This design was run with modified .lib files in place of the original ASAP7 PDK's. Gate delays, capacitances and power were changed (see the excerpt below), so these are not the results of the original ASAP7. The PDK's .lef, .gds and wire RC files are unchanged.

$ cat config.mk
export PLATFORM = asap7
export DESIGN_NAME = exe_stage_flat
export DESIGN_NICKNAME = d
export VERILOG_FILES = /design/src/rtl/exe_pkg.sv /design/src/rtl/exe_stage_if.sv /design/src/rtl/exe_alu.sv /design/src/rtl/exe_stage.sv /design/src/flat_wrapper.sv
export SDC_FILE = /design/constraint.sdc
export NUM_CORES = 1
export LEC_CHECK = 0
export ABC_AREA = 0
export BUFFER_PORTS_ARGS = -buffer_cell BUFx2_ASAP7_75t_R
export CORE_MARGIN = 1
export CORE_UTILIZATION = 30
export CORNER = TC
export CTS_CLUSTER_SIZE = 20
export DETAILED_ROUTE_END_ITERATION = 10
export SLEW_MARGIN = 15
export SYNTH_ARGS = -nofsm -noshare
export SYNTH_HDL_FRONTEND = slang
export SYNTH_SLANG_ARGS = --single-unit
export TC_NLDM_LIB_FILES = /design/modified/asap7sc7p5t_AO_RVT_TT_nldm_211120.lib /design/modified/asap7sc7p5t_INVBUF_RVT_TT_nldm_220122.lib /design/modified/asap7sc7p5t_OA_RVT_TT_nldm_211120.lib /design/modified/asap7sc7p5t_SIMPLE_RVT_TT_nldm_211120.lib /design/modified/asap7sc7p5t_SEQ_RVT_TT_nldm_220123.lib
$ cat constraint.sdc
# times in ps, capacitances in fF
create_clock -name CLK -period 1090 [get_ports CLK]
set_clock_uncertainty 15 [all_clocks]
set_input_delay 163.5 -clock CLK [delete_from_list [all_inputs] [get_ports CLK]]
set_output_delay 163.5 -clock CLK [all_outputs]
set_load 2 [all_outputs]
$ cat src/rtl/exe_pkg.sv
// Shared definitions for the execute stage: opcode map, Z80 flag positions,
// branch condition codes and the EXE/MEM latch layout.
package exe_pkg;

    typedef logic [5:0] opcode_t;

    localparam opcode_t OP_NOP   = 6'd0;
    localparam opcode_t OP_ADD   = 6'd1;
    localparam opcode_t OP_ADC   = 6'd2;
    localparam opcode_t OP_SUB   = 6'd3;
    localparam opcode_t OP_SBC   = 6'd4;
    localparam opcode_t OP_AND   = 6'd5;
    localparam opcode_t OP_OR    = 6'd6;
    localparam opcode_t OP_XOR   = 6'd7;
    localparam opcode_t OP_CP    = 6'd8;
    localparam opcode_t OP_INC   = 6'd9;
    localparam opcode_t OP_DEC   = 6'd10;
    localparam opcode_t OP_RLC   = 6'd11;
    localparam opcode_t OP_RRC   = 6'd12;
    localparam opcode_t OP_RL    = 6'd13;
    localparam opcode_t OP_RR    = 6'd14;
    localparam opcode_t OP_SLA   = 6'd15;
    localparam opcode_t OP_SRA   = 6'd16;
    localparam opcode_t OP_SRL   = 6'd17;
    localparam opcode_t OP_ADD16 = 6'd18;
    localparam opcode_t OP_INC16 = 6'd19;
    localparam opcode_t OP_DEC16 = 6'd20;
    localparam opcode_t OP_MOV   = 6'd21;
    localparam opcode_t OP_LDI   = 6'd22;
    localparam opcode_t OP_LD    = 6'd23;
    localparam opcode_t OP_ST    = 6'd24;
    localparam opcode_t OP_JP    = 6'd25;
    localparam opcode_t OP_JR    = 6'd26;
    localparam opcode_t OP_JPR   = 6'd27;
    localparam opcode_t OP_JPC   = 6'd28;
    localparam opcode_t OP_JRC   = 6'd29;

    localparam int unsigned FLAG_S  = 7;
    localparam int unsigned FLAG_Z  = 6;
    localparam int unsigned FLAG_H  = 4;
    localparam int unsigned FLAG_PV = 2;
    localparam int unsigned FLAG_N  = 1;
    localparam int unsigned FLAG_C  = 0;

    typedef enum logic [2:0] {
        CC_NZ, CC_Z, CC_NC, CC_C, CC_PO, CC_PE, CC_P, CC_M
    } cc_e;

    typedef struct packed {
        opcode_t     opcode;
        logic [4:0]  wr_id;
        logic [7:0]  fmask;
        logic [15:0] result;
        logic [7:0]  flags;
        logic [15:0] st_data;
        logic        eoi;
    } exe_latch_t;

    // Z80 PV in parity mode: 1 for an even number of set bits.
    function automatic logic parity8(input logic [7:0] v);
        return ~^v;
    endfunction

endpackage

$ cat src/rtl/exe_stage_if.sv
// RF -> EXE micro-op bus plus EXE outputs (front-end redirect and EXE/MEM latch).
interface exe_stage_if;
    import exe_pkg::*;

    opcode_t     opcode_help;
    logic [15:0] Imm;
    logic [4:0]  Wr_id;
    logic [7:0]  Fmask;
    logic        EOI;
    logic [15:0] Rd_data0;
    logic [4:0]  Rd0_id;
    logic [15:0] Rd_data1;
    logic [4:0]  Rd1_id;
    logic [15:0] seqNPC;
    logic        bubble;
    logic        mem_pipe_stall;

    logic        flush1;
    logic        PCupdate;
    logic [15:0] EXE_targetPC;
    opcode_t     EXE_opcode;
    logic [4:0]  EXE_Wr_id;
    logic [7:0]  EXE_Fmask;
    logic [15:0] EXE_Result;
    logic [7:0]  EXE_Flags;
    logic [15:0] EXE_StData;
    logic        EXE_EOI;

    modport master (
        output opcode_help, Imm, Wr_id, Fmask, EOI, Rd_data0, Rd0_id,
               Rd_data1, Rd1_id, seqNPC, bubble, mem_pipe_stall,
        input  flush1, PCupdate, EXE_targetPC, EXE_opcode, EXE_Wr_id,
               EXE_Fmask, EXE_Result, EXE_Flags, EXE_StData, EXE_EOI
    );

    modport slave (
        input  opcode_help, Imm, Wr_id, Fmask, EOI, Rd_data0, Rd0_id,
               Rd_data1, Rd1_id, seqNPC, bubble, mem_pipe_stall,
        output flush1, PCupdate, EXE_targetPC, EXE_opcode, EXE_Wr_id,
               EXE_Fmask, EXE_Result, EXE_Flags, EXE_StData, EXE_EOI
    );

endinterface

$ cat src/rtl/exe_alu.sv
// Combinational ALU: 8-bit Z80-style arithmetic/logic/shift ops with flags,
// 16-bit add/inc/dec, moves and address generation.
module exe_alu
    import exe_pkg::*;
(
    input  opcode_t     op_i,
    input  logic [15:0] a_i,
    input  logic [15:0] b_i,
    input  logic        cin_i,
    output logic [15:0] result_o,
    output logic [7:0]  flags_o
);

    logic [7:0]  a8;
    logic [7:0]  opb;
    logic [7:0]  r8;
    logic [8:0]  sum9;
    logic [16:0] sum17;
    logic        h4;
    logic        h12;
    logic        is_sub;
    logic        ci;
    logic        keep_c;
    logic        fl8;
    logic        par;
    logic        c;
    logic        h;
    logic        pv;
    logic        n;

    assign a8 = a_i[7:0];

    // INC/DEC share the adder with B forced to 1 and carry left as it was.
    always_comb begin
        is_sub = 1'b0;
        opb    = b_i[7:0];
        ci     = 1'b0;
        keep_c = 1'b0;
        case (op_i)
            OP_ADC:        ci = cin_i;
            OP_SUB, OP_CP: is_sub = 1'b1;
            OP_SBC: begin
                is_sub = 1'b1;
                ci     = cin_i;
            end
            OP_INC: begin
                opb    = 8'h01;
                keep_c = 1'b1;
            end
            OP_DEC: begin
                is_sub = 1'b1;
                opb    = 8'h01;
                keep_c = 1'b1;
            end
            default: ;
        endcase
    end

    assign sum9  = is_sub ? ({1'b0, a8} - {1'b0, opb} - {8'h00, ci})
                          : ({1'b0, a8} + {1'b0, opb} + {8'h00, ci});
    assign h4    = a8[4] ^ opb[4] ^ sum9[4];
    assign sum17 = {1'b0, a_i} + {1'b0, b_i};
    assign h12   = a_i[12] ^ b_i[12] ^ sum17[12];

    always_comb begin
        r8       = '0;
        fl8      = 1'b0;
        par      = 1'b0;
        c        = 1'b0;
        h        = 1'b0;
        pv       = 1'b0;
        n        = 1'b0;
        result_o = '0;
        flags_o  = '0;
        case (op_i)
            OP_ADD, OP_ADC, OP_INC: begin
                fl8 = 1'b1;
                r8  = sum9[7:0];
                c   = keep_c ? cin_i : sum9[8];
                h   = h4;
                pv  = (a8[7] == opb[7]) && (r8[7] != a8[7]);
            end
            OP_SUB, OP_SBC, OP_CP, OP_DEC: begin
                fl8 = 1'b1;
                r8  = sum9[7:0];
                c   = keep_c ? cin_i : sum9[8];
                h   = h4;
                pv  = (a8[7] != opb[7]) && (r8[7] != a8[7]);
                n   = 1'b1;
            end
            OP_AND: begin
                fl8 = 1'b1; par = 1'b1; h = 1'b1;
                r8  = a8 & b_i[7:0];
            end
            OP_OR: begin
                fl8 = 1'b1; par = 1'b1;
                r8  = a8 | b_i[7:0];
            end
            OP_XOR: begin
                fl8 = 1'b1; par = 1'b1;
                r8  = a8 ^ b_i[7:0];
            end
            OP_RLC: begin fl8 = 1'b1; par = 1'b1; r8 = {a8[6:0], a8[7]}; c = a8[7]; end
            OP_RRC: begin fl8 = 1'b1; par = 1'b1; r8 = {a8[0], a8[7:1]};  c = a8[0]; end
            OP_RL:  begin fl8 = 1'b1; par = 1'b1; r8 = {a8[6:0], cin_i};  c = a8[7]; end
            OP_RR:  begin fl8 = 1'b1; par = 1'b1; r8 = {cin_i, a8[7:1]};  c = a8[0]; end
            OP_SLA: begin fl8 = 1'b1; par = 1'b1; r8 = {a8[6:0], 1'b0};   c = a8[7]; end
            OP_SRA: begin fl8 = 1'b1; par = 1'b1; r8 = {a8[7], a8[7:1]};  c = a8[0]; end
            OP_SRL: begin fl8 = 1'b1; par = 1'b1; r8 = {1'b0, a8[7:1]};   c = a8[0]; end
            OP_ADD16: begin
                result_o         = sum17[15:0];
                flags_o[FLAG_C]  = sum17[16];
                flags_o[FLAG_H]  = h12;
            end
            OP_INC16:       result_o = a_i + 16'd1;
            OP_DEC16:       result_o = a_i - 16'd1;
            OP_MOV, OP_LDI: result_o = b_i;
            OP_LD, OP_ST:   result_o = sum17[15:0];
            default: ;
        endcase
        if (fl8) begin
            result_o         = {8'h00, (op_i == OP_CP) ? a8 : r8};
            flags_o[FLAG_S]  = r8[7];
            flags_o[FLAG_Z]  = (r8 == 8'h00);
            flags_o[FLAG_H]  = h;
            flags_o[FLAG_PV] = par ? parity8(r8) : pv;
            flags_o[FLAG_N]  = n;
            flags_o[FLAG_C]  = c;
        end
    end

endmodule

$ cat src/rtl/exe_stage.sv
// Execute stage: ALU, branch resolution with one-shot front-end redirect,
// and the EXE/MEM pipeline latch.
module exe_stage
    import exe_pkg::*;
(
    input logic        CLK,
    input logic        RST,
    exe_stage_if.slave bus
);

    exe_latch_t  latch_d;
    exe_latch_t  latch_q;
    logic        redirect_done_d;
    logic        redirect_done_q;
    logic        valid;
    logic        is_branch;
    logic        need_cc;
    logic        cond_ok;
    logic        taken;
    logic        pulse;
    logic [15:0] br_target;
    logic [15:0] jr_target;
    logic [15:0] alu_b;
    logic [15:0] alu_result;
    logic [7:0]  alu_flags;
    logic        unused_ids;

    assign unused_ids = ^{bus.Rd0_id, bus.Rd1_id};

    assign valid = !bus.bubble && (bus.opcode_help != OP_NOP);

    assign alu_b = (bus.opcode_help == OP_LD || bus.opcode_help == OP_ST ||
                    bus.opcode_help == OP_LDI) ? bus.Imm : bus.Rd_data1;

    exe_alu u_alu (
        .op_i     (bus.opcode_help),
        .a_i      (bus.Rd_data0),
        .b_i      (alu_b),
        .cin_i    (bus.Rd_data1[8]),
        .result_o (alu_result),
        .flags_o  (alu_flags)
    );

    assign jr_target = bus.seqNPC + {{8{bus.Imm[7]}}, bus.Imm[7:0]};

    // For conditional branches the RF places the current F in Rd_data0[7:0].
    always_comb begin
        cond_ok = 1'b0;
        case (cc_e'(bus.Imm[10:8]))
            CC_NZ: cond_ok = !bus.Rd_data0[FLAG_Z];
            CC_Z:  cond_ok =  bus.Rd_data0[FLAG_Z];
            CC_NC: cond_ok = !bus.Rd_data0[FLAG_C];
            CC_C:  cond_ok =  bus.Rd_data0[FLAG_C];
            CC_PO: cond_ok = !bus.Rd_data0[FLAG_PV];
            CC_PE: cond_ok =  bus.Rd_data0[FLAG_PV];
            CC_P:  cond_ok = !bus.Rd_data0[FLAG_S];
            CC_M:  cond_ok =  bus.Rd_data0[FLAG_S];
            default: cond_ok = 1'b0;
        endcase
    end

    always_comb begin
        is_branch = 1'b0;
        need_cc   = 1'b0;
        br_target = '0;
        case (bus.opcode_help)
            OP_JP:  begin is_branch = 1'b1; br_target = bus.Imm; end
            OP_JR:  begin is_branch = 1'b1; br_target = jr_target; end
            OP_JPR: begin is_branch = 1'b1; br_target = bus.Rd_data0; end
            OP_JPC: begin is_branch = 1'b1; need_cc = 1'b1; br_target = bus.Imm; end
            OP_JRC: begin is_branch = 1'b1; need_cc = 1'b1; br_target = jr_target; end
            default: ;
        endcase
    end

    assign taken = !RST && valid && is_branch && (!need_cc || cond_ok);
    assign pulse = taken && !redirect_done_q;

    assign bus.flush1       = pulse;
    assign bus.PCupdate     = pulse;
    assign bus.EXE_targetPC = taken ? br_target : 16'h0000;

    always_comb begin
        latch_d = '0;
        if (valid) begin
            latch_d.opcode  = bus.opcode_help;
            latch_d.wr_id   = bus.Wr_id;
            latch_d.fmask   = bus.Fmask;
            latch_d.result  = alu_result;
            latch_d.flags   = alu_flags;
            latch_d.st_data = bus.Rd_data1;
            latch_d.eoi     = bus.EOI;
        end
    end

    // A redirect issued during a MEM stall is remembered until the latch advances.
    always_comb begin
        redirect_done_d = redirect_done_q;
        if (!bus.mem_pipe_stall) begin
            redirect_done_d = 1'b0;
        end else if (pulse) begin
            redirect_done_d = 1'b1;
        end
    end

    always_ff @(posedge CLK) begin
        if (RST) begin
            latch_q         <= '0;
            redirect_done_q <= 1'b0;
        end else begin
            redirect_done_q <= redirect_done_d;
            if (!bus.mem_pipe_stall) begin
                latch_q <= latch_d;
            end
        end
    end

    assign bus.EXE_opcode = latch_q.opcode;
    assign bus.EXE_Wr_id  = latch_q.wr_id;
    assign bus.EXE_Fmask  = latch_q.fmask;
    assign bus.EXE_Result = latch_q.result;
    assign bus.EXE_Flags  = latch_q.flags;
    assign bus.EXE_StData = latch_q.st_data;
    assign bus.EXE_EOI    = latch_q.eoi;

endmodule
$ cat src/flat_wrapper.sv
// flat-port wrapper written by rule: the top's interface ports become plain ports
module exe_stage_flat import exe_pkg::*;
  (CLK, RST, bus_opcode_help, bus_Imm, bus_Wr_id, bus_Fmask, bus_EOI, bus_Rd_data0, bus_Rd0_id, bus_Rd_data1, bus_Rd1_id, bus_seqNPC, bus_bubble, bus_mem_pipe_stall, bus_flush1, bus_PCupdate, bus_EXE_targetPC, bus_EXE_opcode, bus_EXE_Wr_id, bus_EXE_Fmask, bus_EXE_Result, bus_EXE_Flags, bus_EXE_StData, bus_EXE_EOI);
  exe_stage_if bus_i ();
  input logic CLK;
  input logic RST;
  input wire logic [$bits(bus_i.opcode_help)-1:0] bus_opcode_help;
  input wire logic [$bits(bus_i.Imm)-1:0] bus_Imm;
  input wire logic [$bits(bus_i.Wr_id)-1:0] bus_Wr_id;
  input wire logic [$bits(bus_i.Fmask)-1:0] bus_Fmask;
  input wire logic [$bits(bus_i.EOI)-1:0] bus_EOI;
  input wire logic [$bits(bus_i.Rd_data0)-1:0] bus_Rd_data0;
  input wire logic [$bits(bus_i.Rd0_id)-1:0] bus_Rd0_id;
  input wire logic [$bits(bus_i.Rd_data1)-1:0] bus_Rd_data1;
  input wire logic [$bits(bus_i.Rd1_id)-1:0] bus_Rd1_id;
  input wire logic [$bits(bus_i.seqNPC)-1:0] bus_seqNPC;
  input wire logic [$bits(bus_i.bubble)-1:0] bus_bubble;
  input wire logic [$bits(bus_i.mem_pipe_stall)-1:0] bus_mem_pipe_stall;
  output wire logic [$bits(bus_i.flush1)-1:0] bus_flush1;
  output wire logic [$bits(bus_i.PCupdate)-1:0] bus_PCupdate;
  output wire logic [$bits(bus_i.EXE_targetPC)-1:0] bus_EXE_targetPC;
  output wire logic [$bits(bus_i.EXE_opcode)-1:0] bus_EXE_opcode;
  output wire logic [$bits(bus_i.EXE_Wr_id)-1:0] bus_EXE_Wr_id;
  output wire logic [$bits(bus_i.EXE_Fmask)-1:0] bus_EXE_Fmask;
  output wire logic [$bits(bus_i.EXE_Result)-1:0] bus_EXE_Result;
  output wire logic [$bits(bus_i.EXE_Flags)-1:0] bus_EXE_Flags;
  output wire logic [$bits(bus_i.EXE_StData)-1:0] bus_EXE_StData;
  output wire logic [$bits(bus_i.EXE_EOI)-1:0] bus_EXE_EOI;
  assign bus_i.opcode_help = bus_opcode_help;
  assign bus_i.Imm = bus_Imm;
  assign bus_i.Wr_id = bus_Wr_id;
  assign bus_i.Fmask = bus_Fmask;
  assign bus_i.EOI = bus_EOI;
  assign bus_i.Rd_data0 = bus_Rd_data0;
  assign bus_i.Rd0_id = bus_Rd0_id;
  assign bus_i.Rd_data1 = bus_Rd_data1;
  assign bus_i.Rd1_id = bus_Rd1_id;
  assign bus_i.seqNPC = bus_seqNPC;
  assign bus_i.bubble = bus_bubble;
  assign bus_i.mem_pipe_stall = bus_mem_pipe_stall;
  assign bus_flush1 = bus_i.flush1;
  assign bus_PCupdate = bus_i.PCupdate;
  assign bus_EXE_targetPC = bus_i.EXE_targetPC;
  assign bus_EXE_opcode = bus_i.EXE_opcode;
  assign bus_EXE_Wr_id = bus_i.EXE_Wr_id;
  assign bus_EXE_Fmask = bus_i.EXE_Fmask;
  assign bus_EXE_Result = bus_i.EXE_Result;
  assign bus_EXE_Flags = bus_i.EXE_Flags;
  assign bus_EXE_StData = bus_i.EXE_StData;
  assign bus_EXE_EOI = bus_i.EXE_EOI;
  exe_stage u_core (.CLK(CLK), .RST(RST), .bus(bus_i));
endmodule
$ cat asap7_excerpts/config.mk
# Excerpt of asap7/config.mk
# The design's config.mk overrides what is set with ?=.
export DONT_USE_CELLS          = *x1p*_ASAP7* *xp*_ASAP7*
export DONT_USE_CELLS          += SDF* ICG*
export MIN_ROUTING_LAYER       ?= M2
export MIN_CLK_ROUTING_LAYER   ?= M4
export MAX_ROUTING_LAYER       ?= M7
$ cat asap7_excerpts/tech.lef
# Excerpt of asap7/lef/asap7_tech_1x_201209.lef
LAYER M2
  TYPE ROUTING ;
  DIRECTION HORIZONTAL ;
  WIDTH 0.018 ;
  PITCH 0.045 0.036 ;
END M2
LAYER M3
  TYPE ROUTING ;
  DIRECTION VERTICAL ;
  PITCH 0.036 ;
  WIDTH 0.018 ;
END M3
LAYER M4
  TYPE ROUTING ;
  DIRECTION HORIZONTAL ;
  PITCH 0.048 ;
  WIDTH 0.024 ;
END M4
LAYER M5
  TYPE ROUTING ;
  DIRECTION VERTICAL ;
  PITCH 0.048 ;
  WIDTH 0.024 ;
END M5
LAYER M6
  TYPE ROUTING ;
  DIRECTION HORIZONTAL ;
  PITCH 0.064 ;
  WIDTH 0.032 ;
END M6
LAYER M7
  TYPE ROUTING ;
  DIRECTION VERTICAL ;
  PITCH 0.064 ;
  WIDTH 0.032 ;
  TYPE ROUTING ;
  DIRECTION VERTICAL ;
END M7
# Excerpt of asap7/lef/asap7sc7p5t_28_R_1x_220121a.lef
SITE asap7sc7p5t
  CLASS CORE ;
  SIZE 0.054 BY 0.270 ;
END asap7sc7p5t
$ cat asap7_excerpts/setRC.tcl
# Excerpt of asap7/setRC.tcl
# Resistance in kohm and capacitance in fF, per um of wire. Final timing uses extracted values instead.
set_layer_rc -layer M2 -resistance 4.62311E-02 -capacitance 1.84542E-01
set_layer_rc -layer M3 -resistance 3.63251E-02 -capacitance 1.53955E-01
set_layer_rc -layer M4 -resistance 2.03083E-02 -capacitance 1.89434E-01
set_layer_rc -layer M5 -resistance 1.93005E-02 -capacitance 1.71593E-01
set_layer_rc -layer M6 -resistance 1.18619E-02 -capacitance 1.76146E-01
set_layer_rc -layer M7 -resistance 1.25311E-02 -capacitance 1.47030E-01
set_wire_rc -signal -resistance 3.23151E-02 -capacitance 1.73323E-01
set_wire_rc -clock -resistance 5.13971E-02 -capacitance 1.44549E-01
$ cat asap7_excerpts/modified/cells.lib
/* modified .lib (not the original values) */
/* An excerpt, not the whole library; the values are the modified ones that the flow read. It holds,
   for a selection of cell families, the type with the most instances after synthesis (run 1). It
   also covers part of the worst setup path after synthesis (run 1). Delay tables are given for some
   arcs of that path, cut to the rows and columns near its slews and loads. Where several tables fit
   an arc's edges, the slowest sets its delay; tables that set no delay on this path are left out.
   Further tables are examples, with their first few index points only. Units and nominal
   conditions, the same in each file, are given once. Other cells, attributes and tables are
   omitted. */
/* /design/modified/asap7sc7p5t_AO_RVT_TT_nldm_211120.lib (modified) */
library (asap7sc7p5t_AO_RVT_TT_nldm_211120) {
  delay_model : table_lookup;
  capacitive_load_unit (1,ff);
  leakage_power_unit : "1pW";
  time_unit : "1ps";
  voltage_unit : "1V";
  nom_voltage : 0.7;
  lu_table_template (delay_template_7x7_x1) {
    variable_1 : input_net_transition;
    variable_2 : total_output_net_capacitance;
  }
  cell (AO211x2_ASAP7_75t_R) {
    area : 0.23328;
    pin (Y) {
      direction : output;
      function : "(A1 * A2) + (B) + (C)";
      timing () {
        related_pin : "B";
        timing_sense : positive_unate;
        timing_type : combinational;
        when : "(A1 * !A2 * !C)";
        cell_fall (delay_template_7x7_x1) {
          index_1 ("5, 10, 20");
          index_2 ("1.44, 2.88");
          values ( \
            "27.4466, 31.4527", \
            "28.9346, 32.9553", \
            "31.8314, 35.8399" \
          );
        }
      }
    }
    pin (A1) {
      direction : input;
      capacitance : 0.723722;
    }
    pin (A2) {
      direction : input;
      capacitance : 0.681912;
    }
    pin (B) {
      direction : input;
      capacitance : 0.656107;
    }
    pin (C) {
      direction : input;
      capacitance : 0.687895;
    }
  }
  cell (AO21x1_ASAP7_75t_R) {
    area : 0.08748;
    leakage_power () {
      value : 87.3598;
    }
    pin (Y) {
      direction : output;
      function : "(A1 * A2) + (B)";
    }
    pin (A1) {
      direction : input;
      capacitance : 0.44482;
    }
    pin (A2) {
      direction : input;
      capacitance : 0.456016;
    }
    pin (B) {
      direction : input;
      capacitance : 0.45659;
    }
  }
}
/* /design/modified/asap7sc7p5t_INVBUF_RVT_TT_nldm_220122.lib (modified) */
library (asap7sc7p5t_INVBUF_RVT_TT_nldm_211120) {
  lu_table_template (delay_template_7x7_x1) {
    variable_1 : input_net_transition;
    variable_2 : total_output_net_capacitance;
  }
  cell (BUFx2_ASAP7_75t_R) {
    area : 0.0729;
    leakage_power () {
      value : 66.8487;
    }
    pin (Y) {
      direction : output;
      function : "A";
    }
    pin (A) {
      direction : input;
      capacitance : 0.512908;
    }
  }
  cell (BUFx3_ASAP7_75t_R) {
    area : 0.08748;
    pin (Y) {
      direction : output;
      function : "A";
      timing () {
        related_pin : "A";
        timing_sense : positive_unate;
        timing_type : combinational;
        cell_rise (delay_template_7x7_x1) {
          index_1 ("10, 20");
          index_2 ("1.44, 2.88, 5.76");
          values ( \
            "12.4888, 14.2373, 17.3169", \
            "14.8915, 16.6225, 19.6815" \
          );
        }
      }
    }
    pin (A) {
      direction : input;
      capacitance : 0.604406;
    }
  }
  cell (INVx1_ASAP7_75t_R) {
    area : 0.04374;
    leakage_power () {
      value : 46.0429;
    }
    pin (Y) {
      direction : output;
      function : "!A";
    }
    pin (A) {
      direction : input;
      capacitance : 0.483544;
    }
  }
  cell (INVx3_ASAP7_75t_R) {
    area : 0.0729;
    pin (Y) {
      direction : output;
      function : "!A";
      timing () {
        related_pin : "A";
        timing_sense : negative_unate;
        timing_type : combinational;
        cell_rise (delay_template_7x7_x1) {
          index_1 ("5, 10, 20");
          index_2 ("2.88, 5.76, 11.52");
          values ( \
            "6.82958, 10.2239, 17.0405", \
            "8.44857, 11.8631, 18.66", \
            "11.2257, 15.2109, 21.9698" \
          );
        }
      }
    }
    pin (A) {
      direction : input;
      capacitance : 1.37815;
    }
  }
}
/* /design/modified/asap7sc7p5t_OA_RVT_TT_nldm_211120.lib (modified) */
library (asap7sc7p5t_OA_RVT_TT_nldm_211120) {
  lu_table_template (delay_template_7x7_x1) {
    variable_1 : input_net_transition;
    variable_2 : total_output_net_capacitance;
  }
  cell (OA211x2_ASAP7_75t_R) {
    area : 0.11664;
    pin (Y) {
      direction : output;
      function : "(A1 * B * C) + (A2 * B * C)";
      timing () {
        related_pin : "A2";
        timing_sense : positive_unate;
        timing_type : combinational;
        cell_fall (delay_template_7x7_x1) {
          index_1 ("10, 20");
          index_2 ("1.44, 2.88");
          values ( \
            "44.3975, 49.7416", \
            "48.3212, 53.6594" \
          );
        }
      }
    }
    pin (A1) {
      direction : input;
      capacitance : 0.385593;
    }
    pin (A2) {
      direction : input;
      capacitance : 0.408357;
    }
    pin (B) {
      direction : input;
      capacitance : 0.311111;
    }
    pin (C) {
      direction : input;
      capacitance : 0.319519;
    }
  }
  cell (OA21x2_ASAP7_75t_R) {
    area : 0.10206;
    leakage_power () {
      value : 92.4674;
    }
    pin (Y) {
      direction : output;
      function : "(A1 * B) + (A2 * B)";
    }
    pin (A1) {
      direction : input;
      capacitance : 0.4382;
    }
    pin (A2) {
      direction : input;
      capacitance : 0.462064;
    }
    pin (B) {
      direction : input;
      capacitance : 0.452397;
    }
  }
}
/* /design/modified/asap7sc7p5t_SIMPLE_RVT_TT_nldm_211120.lib (modified) */
library (asap7sc7p5t_SIMPLE_RVT_TT_nldm_211120) {
  lu_table_template (delay_template_7x7_x1) {
    variable_1 : input_net_transition;
    variable_2 : total_output_net_capacitance;
  }
  power_lut_template (power_template_7x7_x1) {
    variable_1 : input_transition_time;
    variable_2 : total_output_net_capacitance;
  }
  cell (AND2x2_ASAP7_75t_R) {
    area : 0.08748;
    leakage_power () {
      value : 103.352;
    }
    pin (Y) {
      direction : output;
      function : "(A * B)";
      internal_power () {
        related_pin : "B";
        rise_power (power_template_7x7_x1) {
          index_1 ("5, 10");
          index_2 ("1.44, 2.88, 5.76");
          values ( \
            "0.119066, 0.124456, 0.129976", \
            "0.116766, 0.122097, 0.127743" \
          );
        }
      }
    }
    pin (A) {
      direction : input;
      capacitance : 0.454326;
    }
    pin (B) {
      direction : input;
      capacitance : 0.494743;
    }
  }
  cell (AND3x1_ASAP7_75t_R) {
    area : 0.08748;
    pin (Y) {
      direction : output;
      function : "(A * B * C)";
      timing () {
        related_pin : "A";
        timing_sense : positive_unate;
        timing_type : combinational;
        cell_rise (delay_template_7x7_x1) {
          index_1 ("10, 20");
          index_2 ("0.72, 1.44");
          values ( \
            "21.5751, 25.1367", \
            "24.2405, 27.6998" \
          );
        }
      }
    }
    pin (A) {
      direction : input;
      capacitance : 0.55437;
    }
    pin (B) {
      direction : input;
      capacitance : 0.519834;
    }
    pin (C) {
      direction : input;
      capacitance : 0.519153;
    }
  }
  cell (MAJx2_ASAP7_75t_R) {
    area : 0.13122;
    leakage_power () {
      value : 106.186;
    }
    pin (Y) {
      direction : output;
      function : "(A * B) + (A * C) + (B * C)";
      timing () {
        related_pin : "C";
        timing_sense : positive_unate;
        timing_type : combinational;
        when : "(!A * B)";
        cell_fall (delay_template_7x7_x1) {
          index_1 ("10, 20, 40");
          index_2 ("1.44, 2.88, 5.76");
          values ( \
            "38.4947, 43.2594, 51.1034", \
            "42.3522, 47.118, 54.9613", \
            "49.3412, 54.0919, 61.9593" \
          );
        }
      }
    }
    pin (A) {
      direction : input;
      capacitance : 0.519928;
    }
    pin (B) {
      direction : input;
      capacitance : 0.981108;
    }
    pin (C) {
      direction : input;
      capacitance : 0.834339;
    }
  }
  cell (NAND2x1_ASAP7_75t_R) {
    area : 0.08748;
    leakage_power () {
      value : 63.8648;
    }
    pin (Y) {
      direction : output;
      function : "(!A) + (!B)";
      timing () {
        related_pin : "A";
        timing_sense : negative_unate;
        timing_type : combinational;
        cell_rise (delay_template_7x7_x1) {
          index_1 ("5, 10, 20");
          index_2 ("0.72, 1.44, 2.88");
          values ( \
            "12.9714, 16.6766, 23.9035", \
            "15.1156, 18.9425, 26.1453", \
            "19.6884, 23.4431, 30.7351" \
          );
        }
      }
    }
    pin (A) {
      direction : input;
      capacitance : 0.841656;
    }
    pin (B) {
      direction : input;
      capacitance : 0.841781;
    }
  }
  cell (NOR2x1_ASAP7_75t_R) {
    area : 0.08748;
    leakage_power () {
      value : 59.0852;
    }
    pin (Y) {
      direction : output;
      function : "(!A * !B)";
      timing () {
        related_pin : "A";
        timing_sense : negative_unate;
        timing_type : combinational;
        cell_rise (delay_template_7x7_x1) {
          index_1 ("5, 10, 20");
          index_2 ("0.72, 1.44");
          values ( \
            "10.0658, 13.1087", \
            "11.6966, 14.7635", \
            "14.2857, 17.6984" \
          );
        }
      }
    }
    pin (A) {
      direction : input;
      capacitance : 1.00136;
    }
    pin (B) {
      direction : input;
      capacitance : 1.01718;
    }
  }
  cell (OR3x1_ASAP7_75t_R) {
    area : 0.08748;
    leakage_power () {
      value : 53.3447;
    }
    pin (Y) {
      direction : output;
      function : "(A) + (B) + (C)";
    }
    pin (A) {
      direction : input;
      capacitance : 0.467292;
    }
    pin (B) {
      direction : input;
      capacitance : 0.436919;
    }
    pin (C) {
      direction : input;
      capacitance : 0.437145;
    }
  }
  cell (OR4x1_ASAP7_75t_R) {
    area : 0.10206;
    pin (Y) {
      direction : output;
      function : "(A) + (B) + (C) + (D)";
      timing () {
        related_pin : "A";
        timing_sense : positive_unate;
        timing_type : combinational;
        cell_fall (delay_template_7x7_x1) {
          index_1 ("10, 20");
          index_2 ("0.72, 1.44, 2.88, 5.76");
          values ( \
            "31.5681, 35.5157, 41.928, 52.6308", \
            "33.8284, 37.7847, 44.1716, 54.8862" \
          );
        }
      }
    }
    pin (A) {
      direction : input;
      capacitance : 0.470978;
    }
    pin (B) {
      direction : input;
      capacitance : 0.435965;
    }
    pin (C) {
      direction : input;
      capacitance : 0.432744;
    }
    pin (D) {
      direction : input;
      capacitance : 0.448113;
    }
  }
  cell (TIELOx1_ASAP7_75t_R) {
    area : 0.04374;
    leakage_power () {
      value : 1.10925;
    }
    pin (L) {
      direction : output;
      function : "0";
    }
  }
  cell (XNOR2x2_ASAP7_75t_R) {
    area : 0.16038;
    leakage_power () {
      value : 212.883;
    }
    pin (Y) {
      direction : output;
      function : "(A * B) + (!A * !B)";
      timing () {
        related_pin : "A";
        timing_sense : positive_unate;
        timing_type : combinational;
        when : "B";
        cell_rise (delay_template_7x7_x1) {
          index_1 ("5, 10");
          index_2 ("1.44, 2.88, 5.76");
          values ( \
            "29.7177, 34.733, 43.3458", \
            "31.2845, 36.2992, 44.9137" \
          );
        }
      }
      internal_power () {
        related_pin : "B";
        when : "!A";
        rise_power (power_template_7x7_x1) {
          index_1 ("5, 10");
          index_2 ("1.44, 2.88");
          values ( \
            "0.568042, 0.577134", \
            "0.563449, 0.572164" \
          );
        }
      }
    }
    pin (A) {
      direction : input;
      capacitance : 1.00183;
    }
    pin (B) {
      direction : input;
      capacitance : 0.968558;
    }
  }
}
/* /design/modified/asap7sc7p5t_SEQ_RVT_TT_nldm_220123.lib (modified) */
library (asap7sc7p5t_SEQ_RVT_TT_nldm_220123) {
  lu_table_template (delay_template_7x7) {
    variable_1 : input_net_transition;
    variable_2 : total_output_net_capacitance;
  }
  power_lut_template (passive_power_template_7x1) {
    variable_1 : input_transition_time;
  }
  cell (DFFHQNx1_ASAP7_75t_R) {
    area : 0.2916;
    leakage_power () {
      value : 195.276;
    }
    pin (QN) {
      direction : output;
      function : "IQN";
      timing () {
        related_pin : "CLK";
        timing_sense : non_unate;
        timing_type : rising_edge;
        cell_rise (delay_template_7x7) {
          index_1 ("5, 10, 20");
          index_2 ("0.72, 1.44, 2.88");
          values ( \
            "39.8528, 43.9947, 50.7407", \
            "41.3196, 45.4662, 52.2136", \
            "44.0892, 48.237, 54.9836" \
          );
        }
      }
    }
    pin (CLK) {
      direction : input;
      capacitance : 0.394031;
      internal_power () {
        when : "(!D * !QN)";
        fall_power (passive_power_template_7x1) {
          index_1 ("5, 10");
          values ( \
            "0.499238, 0.496252" \
          );
        }
      }
    }
    pin (D) {
      direction : input;
      capacitance : 0.463822;
    }
    ff (IQN,IQNN) {
      clocked_on : "CLK";
      next_state : "!D";
    }
  }
}
The following results are with the modified .lib, not the original.
---- Cells and area after synthesis (run 1), for the excerpt's cell types ----
instances and area
  cell              count  area of all instances (sq um)
  INVx1             120    5.249
  AND2x2            113    9.885
  BUFx2             72     5.249
  XNOR2x2           68     10.906
  AO21x1            67     5.861
  DFFHQNx1          59     17.204
  OA21x2            33     3.368
  MAJx2             31     4.068
  NOR2x1            29     2.537
  AND3x1            28     2.449
  OR3x1             26     2.274
  OA211x2           22     2.566
  NAND2x1           22     1.925
  OR4x1             15     1.531
  AO211x2           5      1.166
  BUFx3             5      0.437
  INVx3             1      0.073
  TIELOx1           1      0.044
  other types (27)  229    31.668
  total             946    108.461

---- Slew, load and delay along the worst setup path after synthesis (run 1) ----
No wires, ideal clock.
launch
  kind .................................... input to register
  arrival at the input port ............... 163.5 ps
arcs
  cell     timing arc  edge in and out  input transition (ps)  output load (fF)  arc delay (ps)  arrival at the output (ps)
  BUFx3    A to Y      fall to fall     0.0                    6.53              15.9            179.4
  INVx3    A to Y      fall to rise     14.0                   3.54              10.4            189.8
  AND3x1   A to Y      rise to rise     12.5                   1.01              23.7            213.5
  BUFx3    A to Y      rise to rise     14.2                   4.54              17.0            230.5
  OAI21x1  A2 to Y     rise to fall     12.8                   4.68              28.7            259.2
  BUFx2    A to Y      fall to fall     47.0                   4.92              28.3            287.5
  AO21x1   A2 to Y     fall to fall     16.0                   0.51              24.7            312.1
  BUFx2    A to Y      fall to fall     10.0                   5.66              20.7            332.8
  AO32x1   B1 to Y     fall to fall     17.0                   0.46              35.2            368.0
  AO21x1   B to Y      fall to fall     11.9                   1.37              29.3            397.3
  OAI21x1  B to Y      fall to rise     16.4                   1.30              14.5            411.9
  FAx1     CI to CON   rise to fall     27.8                   1.75              36.9            448.8
  AO221x1  A2 to Y     fall to fall     54.5                   0.81              45.7            494.5
  AO31x2   A3 to Y     fall to fall     15.5                   1.78              27.7            522.2
  MAJx2    C to Y      fall to fall     12.1                   1.29              38.8            561.0
  OA211x2  C to Y      fall to fall     15.8                   0.47              51.2            612.2
  OR4x1    A to Y      fall to fall     16.5                   1.84              38.8            650.9
  MAJx2    C to Y      fall to fall     21.2                   0.83              40.8            691.7
  MAJx2    C to Y      fall to fall     13.7                   2.22              42.5            734.2
  MAJx2    C to Y      fall to fall     20.0                   1.62              43.0            777.1
  OA211x2  A2 to Y     fall to fall     17.3                   0.66              44.4            821.5
  AO211x2  B to Y      fall to fall     17.4                   0.35              28.1            849.6
  AO32x1   B1 to Y     fall to fall     8.2                    0.60              33.0            882.6
  BUFx3    A to Y      fall to fall     13.0                   0.46              13.1            895.7
at the end point
  data arrival time ....................... 895.7 ps
  required time ........................... 1,071.1 ps
  slack ................................... 175.4 ps

The following results are with the modified .lib, not the original.
==> results of run 1 <==
[per-stage QoR]
step                      instances  setup slack, ps  area (um^2)
after floorplan                 947              175          109
after global placement         1179             78.7          119
after detailed placement       1179             74.7          119
after CTS                      1195              123          121
after global routing           1195             94.8          121
final                          1195              109          121
[state kept, by name, indices dropped and copies added (netlist names)]
| name | cells |
|---|---|
| u_core.bus.EXE_Flags | 6 |
| u_core.bus.EXE_Result | 16 |
| u_core.bus.EXE_Fmask | 8 |
| u_core.bus.EXE_opcode | 6 |
| u_core.bus.EXE_Wr_id | 5 |
| u_core.bus.EXE_StData | 16 |
| u_core.redirect_done_q | 1 |
| u_core.bus.EXE_EOI | 1 |
[per-layer routing]
layer / track usage (%) / part of all wire [%] / up-vias
M1: - / - / 3515
M2: 20.7 / 41 / 5067
M3: 15.4 / 44 / 620
M4: 3.40 / 12 / 105
M5: 2.10 / 3.5 / 0
M6: 0 / 0 / 0
M7: 0 / 0 / -
[power breakdown]
part / internal [uW] / switching (uW)
sequential: 58.4 / 0.510
combinational: 55.4 / 44.5
clock: 26.2 / 25.1
total: 140 / 70.2
[cell families after synthesis]
kind of cell	after synthesis
xor+xnor	88
other cells	1
fa+ha+maj	42
flops	59
buf+inv	201
compound gates	280
simple gates	275
[final timing paths]
kind / start / end / slack, ps / cells past startpoint
worst max-delay path: bus_opcode_help[3] / u_core.bus.EXE_Result[14]$_SDFFE_PP0N_ / 109 / 20
worst min register to register: u_core.bus.EXE_Result[14]$_SDFFE_PP0N_ / u_core.bus.EXE_Result[14]$_SDFFE_PP0N_ / 49 / 2
worst min-delay path: u_core.bus.EXE_Result[14]$_SDFFE_PP0N_ / u_core.bus.EXE_Result[14]$_SDFFE_PP0N_ / 49 / 2
worst max register to register: u_core.bus.EXE_Flags[0]$_SDFFE_PP0N_ / u_core.bus.EXE_Flags[0]$_SDFFE_PP0N_ / 888 / 4
[final cells by class]
class | instances | share of cell area, %
multi-input combinational | 685 | 66.0
sequential | 59 | 14.2
timing repair buffer | 171 | 10.4
inverter | 122 | 4.45
tap | 140 | 3.38
clock buffer | 11 | 1.07
clock inverter | 5 | 0.350
tie | 2 | 0.0724
[critical path: cells and delay by family]
| family | cells | cell delay [ps] |
|---|---|---|
| fa+ha+maj | 5 | 222 |
| buf+inv | 2 | 43 |
| simple gates | 2 | 89 |
| compound gates | 11 | 478 |
[cell usage after synthesis (7+ instances only)]
library cell and number:
OR3x1 26, AND2x2 113, OA21x2 33, OR4x1 15, MAJx2 31, XNOR2x2 68, AOI21x1 8, OA211x2 22
INVx1 120, AO221x1 22, AO21x1 67, DFFHQNx1 59, BUFx2 72, AO32x1 22, AND3x1 28, NOR2x1 29
AO22x1 57, NAND2x1 22, OR2x2 18, AND4x1 15, AO222x2 25, XOR2x2 16, OAI21x1 7, FAx1 11
==> results.json, run 1 <==
{
  "criticalPathCategory": "in2reg",
  "synth_comb_area_leader": "compound AO/OA/AOI/OAI gates",
  "ys_ff_latch": 59,
  "routedWlPerCell_um": 2.68,
  "drt-total-wl_um": 3200,
  "clock_path_buffers": 2,
  "min_path_type": "reg2reg",
  "synthDistinctLibCells": 45,
  "synth_top_area_share_pct": 15.9,
  "finalSetupViolCount": 0,
  "outcome": "completed",
  "drc": 0,
  "synth_xor_xnor_area_share_pct": 13.1,
  "fp.dieW_um": 21.0,
  "slowest_delay_ps": 76,
  "relSlewSlack_pct": 53.7,
  "final_common_cell": "BUFx2",
  "p_leak_uw": 0.0734,
  "drv_slew": 0,
  "powerDensity_mw_per_mm2": 1740,
  "start_util_pct": 30.3,
  "track_usage_pct": 8.49,
  "m4_length_um": 380,
  "cts_setup_buffers": 0,
  "synthAdderAreaFrac_pct": 5.82,
  "dieArea_um2": 442,
  "rsz0062_at_grt": "no",
  "multi_input_area_um2": 79.9,
  "vias": 9307,
  "grt_max_degree": 50,
  "fmax_ghz": 1.02,
  "synthTopCellsByArea": "DFFHQNx1 (16%), XNOR2x2 (10%), AND2x2 (9.1%)",
  "end_kind": "register",
  "h-tree-depth": 3,
  "drive_above_1_share_pct": 50.0,
  "synth_top_area_cell": "DFFHQNx1",
  "synth_cells": 946,
  "post_synth.cell_area_avg_um2": 0.115,
  "synthArstFlopShare_pct": 0,
  "most-common-layout-cells": "BUFx2 (163), INVx1 (120), AND2x2 (113)",
  "ir_drop_mv": 0.544,
  "final_hold_viol_count": 0,
  "wl_m3_um": 1390,
  "period_share_pct": 90.0,
  "hold_slack_ps": 48.9,
  "synth_simple_gate_area_share_pct": 23.0,
  "nets": 1159,
  "regArea_um2": 17.2,
  "drt-initial-drc-count": 248,
  "worstMarginPinSlew_ps": 148,
  "start_kind": "input port",
  "antennaDiodeCount": 0,
  "vias_per_cell": 7.79,
  "min_period_ps": 981,
  "cts_inserted_buffers": 9,
  "hpwl_um": 2470,
  "routabilityCongestion": 0.591,
  "power.total_uw": 210,
  "clk_pin_slew_ps": 16,
  "clk_latency_ps": 45,
  "ys.flop_type": "DFFHQNx1",
  "die_height_um": 21.0,
  "path_common_cell": "MAJx2",
  "path_cells": "BUFx2 > INVx3 > AND3x1 > OAI21x1 > AO21x1 > AO32x1 > AO21x1 > OAI21x1 > FAx1 > AO221x1 > AO31x2 > MAJx2 > OA211x2 > OR4x1 > MAJx2 > MAJx2 > MAJx2 > OA211x2 > AO211x2 > AO32x1",
  "area_delta_synth_final_pct": 11.5,
  "ys.warnings.count": 1,
  "ios": 176,
  "core_um2": 358,
  "max_cap_violations": 0,
  "cp_slowest_cell": "AO21x1",
  "port_buffers": 163,
  "arrival_ps": 1005,
  "cp_max_fo": 19,
  "cts_tree": "done",
  "synth-compound-area-share_pct": 31.7,
  "setup_tns_ps": 0,
  "grt_pass1_vias": 8118,
  "ys_seq_area_share_pct": 15.9,
  "grt_first_pass_wirelength_um": 4650,
  "fillers": 1762,
  "netlist_area_um2": 108,
  "crit_required_ps": 1114,
  "rows": 70,
  "root_buffer": "BUFx4",
  "clock-sinks": 59,
  "cts_resized": 0,
  "grt-ovfl-total": 0,
  "drt_pass1_iterations": 4,
  "cts.hold.buffers_added": 0,
  "wl_m2_um": 1310,
  "fin_util_pct": 33.8,
  "ant_nets": 0
}
(Power assumes the default switching activity.)
==> inputs of run 2 (changes only) <==
==> constraint.sdc (replaced) <==
# times in ps, capacitances in fF
create_clock -name CLK -period 1090 [get_ports CLK]
set_clock_uncertainty 15 [all_clocks]
set_input_delay 109 -clock CLK [delete_from_list [all_inputs] [get_ports CLK]]
set_output_delay 109 -clock CLK [all_outputs]
set_load 2 [all_outputs]
The following results are with the modified .lib, not the original.
==> results.json, run 2 (synthesis results as in run 1) <==
{
  "outcome": "completed",
  "critPathLaunch": "bus_opcode_help[0]",
  "vias": 9457,
  "nets": 1157,
  "path_cells": "BUFx2 > NOR2x2 > AND3x2 > OAI21x1 > AO21x1 > AO32x1 > AO21x1 > OAI21x1 > FAx1 > AO221x1 > AO31x2 > MAJx2 > OA211x2 > OR4x1 > MAJx2 > MAJx2 > MAJx2 > OA211x2 > AO211x2 > AO32x1",
  "path_common_cell": "MAJx2",
  "area_delta_synth_final_pct": 11.5,
  "cts.hold.buffers_added": 0,
  "clock-sinks": 59,
  "r2r-start": "u_core.bus.EXE_Flags[0]$_SDFFE_PP0N_",
  "root_buffer": "BUFx4",
  "start_kind": "input port",
  "hpwl_um": 2480,
  "regArea_um2": 17.2,
  "setup_ws_ps": 188,
  "ant_nets": 0,
  "period_share_pct": 82.8,
  "cts_resized": 0,
  "path_buf_inv": 1,
  "setup_tns_ps": 0,
  "drt-total-wl_um": 3190,
  "ios": 176,
  "fp.dieW_um": 21.0,
  "slowest_delay_ps": 69,
  "grt_pass1_vias": 8314,
  "drive_above_1_share_pct": 49.9,
  "max_cap_violations": 0,
  "finalSetupViolCount": 0,
  "grt-ovfl-total": 0,
  "cts_tree": "done",
  "start_util_pct": 30.3,
  "track_usage_pct": 8.60,
  "worst_path_dominant_cell_family": "compound AO/OA/AOI/OAI gates",
  "die_height_um": 21.0,
  "antennaDiodeCount": 0,
  "clk_pin_slew_ps": 17,
  "min_period_ps": 902,
  "min_path_type": "reg2reg",
  "end_kind": "register",
  "most-common-layout-cells": "BUFx2 (163), INVx1 (120), AND2x2 (113)",
  "relSlewSlack_pct": 59.9,
  "dieArea_um2": 442,
  "clk_latency_ps": 44,
  "fin_util_pct": 33.8,
  "fillers": 1754,
  "clock_path_buffers": 2,
  "arrival_ps": 927,
  "cp_num_cells": 20,
  "power.total_uw": 209,
  "drt-initial-drc-count": 194,
  "cts_inserted_buffers": 9,
  "drt_pass1_iterations": 4,
  "ff2ff_setup_slack_ps": 888,
  "fmax_ghz": 1.11,
  "port_buffers": 163,
  "multi_input_area_um2": 79.9,
  "routabilityCongestion": 0.590,
  "powerDensity_mw_per_mm2": 1730,
  "routedWlPerCell_um": 2.67,
  "final_common_cell": "BUFx2",
  "cp_max_fo": 20,
  "cts_setup_buffers": 0,
  "worstMarginPinSlew_ps": 128,
  "drc": 0,
  "rows": 70,
  "crit_required_ps": 1115,
  "grt_first_pass_wirelength_um": 4720,
  "p_leak_uw": 0.0734,
  "rsz0062_at_grt": "no",
  "drv_slew": 0,
  "criticalPathCategory": "in2reg",
  "crit_path_end": "u_core.bus.EXE_Result[14]$_SDFFE_PP0N_",
  "vias_per_cell": 7.93,
  "core_um2": 358,
  "ir_drop_mv": 0.522,
  "r2r-end": "u_core.bus.EXE_Flags[0]$_SDFFE_PP0N_",
  "place_ws_ps": 149,
  "cp_slowest_cell": "AO21x1",
  "grt_max_degree": 61,
  "final_hold_viol_count": 0,
  "h-tree-depth": 3,
  "reg2regPathDepth": 4
}
-- run 2: final cells by class --
type,instances,area share [%]
clock inverters,6,0.639
clock buffers,10,0.928
flip-flops and latches,59,14.2
repair buffers,169,10.3
well taps,140,3.38
inverters,122,4.45
tie cells,2,0.0724
multi-input cells,685,66.0
-- run 2: metrics by stage --
step	instance area (um^2)	cells	hold slack [ps]
2_1_floorplan	109	947	45.8
3_3_place_gp	119	1177	48.5
3_5_place_dp	119	1177	49.0
4_1_cts	121	1193	48.9
5_1_grt	121	1193	51.4
6_report	121	1193	48.4
-- run 2: worst reg2reg max path: cells and delay by family (launching register included) --
| kind | cells | stage delay [ps] |
|---|---|---|
| AOI/OAI and AO/OA | 3 | 128 |
| buffers and inverters | 1 | 13 |
| DFF | 1 | 42 |
-- run 2: worst min-delay path by stage --
stage,start,end,cells after the start
2_1_floorplan,u_core.bus.EXE_Flags[7]$_SDFFE_PP0N_,u_core.bus.EXE_Flags[7]$_SDFFE_PP0N_,2
3_3_place_gp,u_core.bus.EXE_Result[14]$_SDFFE_PP0N_,u_core.bus.EXE_Result[14]$_SDFFE_PP0N_,2
3_5_place_dp,u_core.bus.EXE_Result[14]$_SDFFE_PP0N_,u_core.bus.EXE_Result[14]$_SDFFE_PP0N_,2
4_1_cts,u_core.bus.EXE_Result[14]$_SDFFE_PP0N_,u_core.bus.EXE_Result[14]$_SDFFE_PP0N_,2
5_1_grt,u_core.bus.EXE_Result[14]$_SDFFE_PP0N_,u_core.bus.EXE_Result[14]$_SDFFE_PP0N_,2
6_report,u_core.bus.EXE_Result[14]$_SDFFE_PP0N_,u_core.bus.EXE_Result[14]$_SDFFE_PP0N_,2
-- run 2: routing by layer --
metal	global-route usage [%]	vias up	routed length, um
M1	-	3510	-
M2	21.3	5132	1300
M3	15.7	698	1390
M4	2.98	117	386
M5	2.03	0	116
M6	0	0	0
M7	0	-	0
-- run 2: where the power goes --
part	total, uW	internal, uW	switching (uW)
registers	58.9	58.3	0.514
clock network	50.1	23.7	26.4
logic	99.8	55.3	44.5
total	209	137	71.4
==> inputs of run 3 (changes only) <==
Clock period 1090 ps to 810 ps, I/O delays scaled along.
The following results are with the modified .lib, not the original.
==> results.json, run 3 (synthesis results as in run 1) <==
{
  "path_cells": "BUFx2 > AND2x2 > FAx1 > INVx1 > MAJx2 > MAJx2 > FAx1 > INVx1 > MAJx2 > MAJx2 > OR3x1 > AO21x1 > OA21x2 > OR4x1 > AO21x1 > OA21x2 > XNOR2x2 > AO222x2 > AND2x2 > BUFx2",
  "cp_max_fo": 5,
  "regArea_um2": 17.2,
  "p_seq_share_pct": 27.1,
  "rows": 70,
  "powerDensity_mw_per_mm2": 2360,
  "r2r-start": "u_core.bus.EXE_Flags[0]$_SDFFE_PP0N_",
  "grt_max_degree": 63,
  "finalSetupViolCount": 0,
  "drt-initial-drc-count": 184,
  "crit_path_end": "bus_EXE_targetPC[15]",
  "area_delta_synth_final_pct": 14.4,
  "wl_m2_um": 1290,
  "routedWlPerCell_um": 2.60,
  "grt_first_pass_wirelength_um": 4680,
  "worst_path_dominant_cell_family": "adder cells",
  "cts.hold.buffers_added": 0,
  "multi_input_area_um2": 80.0,
  "min_path_type": "reg2reg",
  "crit_required_ps": 714,
  "drt-total-wl_um": 3190,
  "final_hold_viol_count": 0,
  "power.total_uw": 292,
  "start_kind": "input port",
  "fmax_ghz": 1.27,
  "cts_setup_buffers": 0,
  "clk_latency_ps": 45,
  "dieArea_um2": 442,
  "drt_pass1_iterations": 4,
  "clock-sinks": 59,
  "ant_nets": 0,
  "rsz0062_at_grt": "no",
  "h-tree-depth": 3,
  "grt_pass1_vias": 8354,
  "criticalPathCategory": "in2out",
  "nets": 1190,
  "vias_per_cell": 7.75,
  "cts_tree": "done",
  "slowest_delay_ps": 47,
  "arrival_ps": 689,
  "cp_slowest_cell": "AO222x2",
  "vias": 9507,
  "final_common_cell": "BUFx2",
  "dpl_cell_area_um2": 122,
  "path_buf_inv": 4,
  "core_um2": 358,
  "reg2regPathDepth": 4,
  "hold_slack_ps": 47.4,
  "max_cap_violations": 0,
  "drive_above_1_share_pct": 51.4,
  "drc": 0,
  "wl_m3_um": 1370,
  "r2r-end": "u_core.bus.EXE_Flags[0]$_SDFFE_PP0N_",
  "cts_resized": 0,
  "ios": 176,
  "intPower_uw": 197,
  "fin_area_um2": 124,
  "p_leak_uw": 0.0758,
  "fillers": 1768,
  "clock_path_buffers": 2,
  "routabilityCongestion": 0.591,
  "worstMarginPinSlew_ps": 166,
  "hpwl_um": 2500,
  "power_frac_comb_pct": 47.6,
  "end_kind": "primary output",
  "ir_drop_mv": 0.801,
  "port_buffers": 163,
  "pwr-share-clk_pct": 25.3,
  "m4_length_um": 384,
  "grt-ovfl-total": 0,
  "track_usage_pct": 8.57,
  "fp.dieW_um": 21.0,
  "root_buffer": "BUFx4",
  "antennaDiodeCount": 0,
  "period_share_pct": 96.9,
  "p_sw_share_pct": 32.5,
  "cp_num_cells": 20,
  "min_period_ps": 785,
  "die_height_um": 21.0,
  "cts_inserted_buffers": 9,
  "clk_pin_slew_ps": 14,
  "drv_slew": 0,
  "setup_tns_ps": 0,
  "most-common-layout-cells": "BUFx2 (163), INVx1 (120), AND2x2 (113)",
  "power.switching_uw": 95.0,
  "path_common_cell": "MAJx2",
  "ff2ff_setup_slack_ps": 606,
  "outcome": "completed",
  "relSlewSlack_pct": 48.1,
  "start_util_pct": 30.3,
  "critPathLaunch": "bus_Imm[0]"
}
-- run 3: cell count changes in the layout (fill, tap and decap cells not counted), moves of 2 or more --
cell | previous run | this run
INVx4 | 0 | 5
BUFx6f | 0 | 2
INVx3 | 3 | 0
INVx5 | 3 | 1
BUFx3 | 6 | 37
-- run 3: routing by layer --
layer	track usage (%)	vias to the layer above	part of all wire [%]
M1	-	3576	-
M2	20.4	5165	40
M3	15.4	642	43
M4	3.60	124	12
M5	2.71	0	4.8
M6	0	0	0
M7	0	-	0
-- run 3: worst reg2reg max path, delay by kind of cell (launching register included) --
family | cells | stage delay, ps
AOI/OAI and AO/OA | 3 | 130
buffers and inverters | 1 | 14
DFF | 1 | 42
-- run 3: metrics by stage --
| stage | setup WS (ps) | utilization [%] | std cells |
|---|---|---|---|
| detailed placement | -2.07 | 34.1 | 1210 |
| CTS | 22.9 | 34.6 | 1226 |
| global route | 6.46 | 34.6 | 1226 |
| finish | 25.4 | 34.6 | 1226 |
| global placement | 2.32 | 34.1 | 1210 |
| floorplan | -7.21 | - | 947 |
-- run 3: layout make-up --
cell class / instances / share of cell area (%)
Inverter: 122 / 4.37
Tie cell: 2 / 0.0705
Tap cell: 140 / 3.29
Clock buffer: 12 / 1.21
Timing Repair Buffer: 202 / 12.4
Multi-Input combinational cell: 685 / 64.5
Clock inverter: 4 / 0.294
Sequential cell: 59 / 13.9
-- run 3: power groups by stage --
stage	Sequential, uW	Clock [uW]	Combinational [uW]
floorplan	81.6	0	113
global placement	81.7	0	138
detailed placement	81.7	0	139
CTS	79.3	75.2	139
global route	79.2	78.4	145
finish	79.3	73.9	139
-- run 3: worst min path at each step --
stage,end,startpoint,cells after the start
after floorplan,u_core.bus.EXE_Flags[7]$_SDFFE_PP0N_,u_core.bus.EXE_Flags[7]$_SDFFE_PP0N_,2
after global placement,u_core.bus.EXE_Flags[7]$_SDFFE_PP0N_,u_core.bus.EXE_Flags[7]$_SDFFE_PP0N_,2
after detailed placement,u_core.bus.EXE_Flags[7]$_SDFFE_PP0N_,u_core.bus.EXE_Flags[7]$_SDFFE_PP0N_,2
after CTS,u_core.bus.EXE_Result[14]$_SDFFE_PP0N_,u_core.bus.EXE_Result[14]$_SDFFE_PP0N_,2
after global routing,u_core.bus.EXE_Result[14]$_SDFFE_PP0N_,u_core.bus.EXE_Result[14]$_SDFFE_PP0N_,2
final,u_core.bus.EXE_Flags[7]$_SDFFE_PP0N_,u_core.bus.EXE_Flags[7]$_SDFFE_PP0N_,2
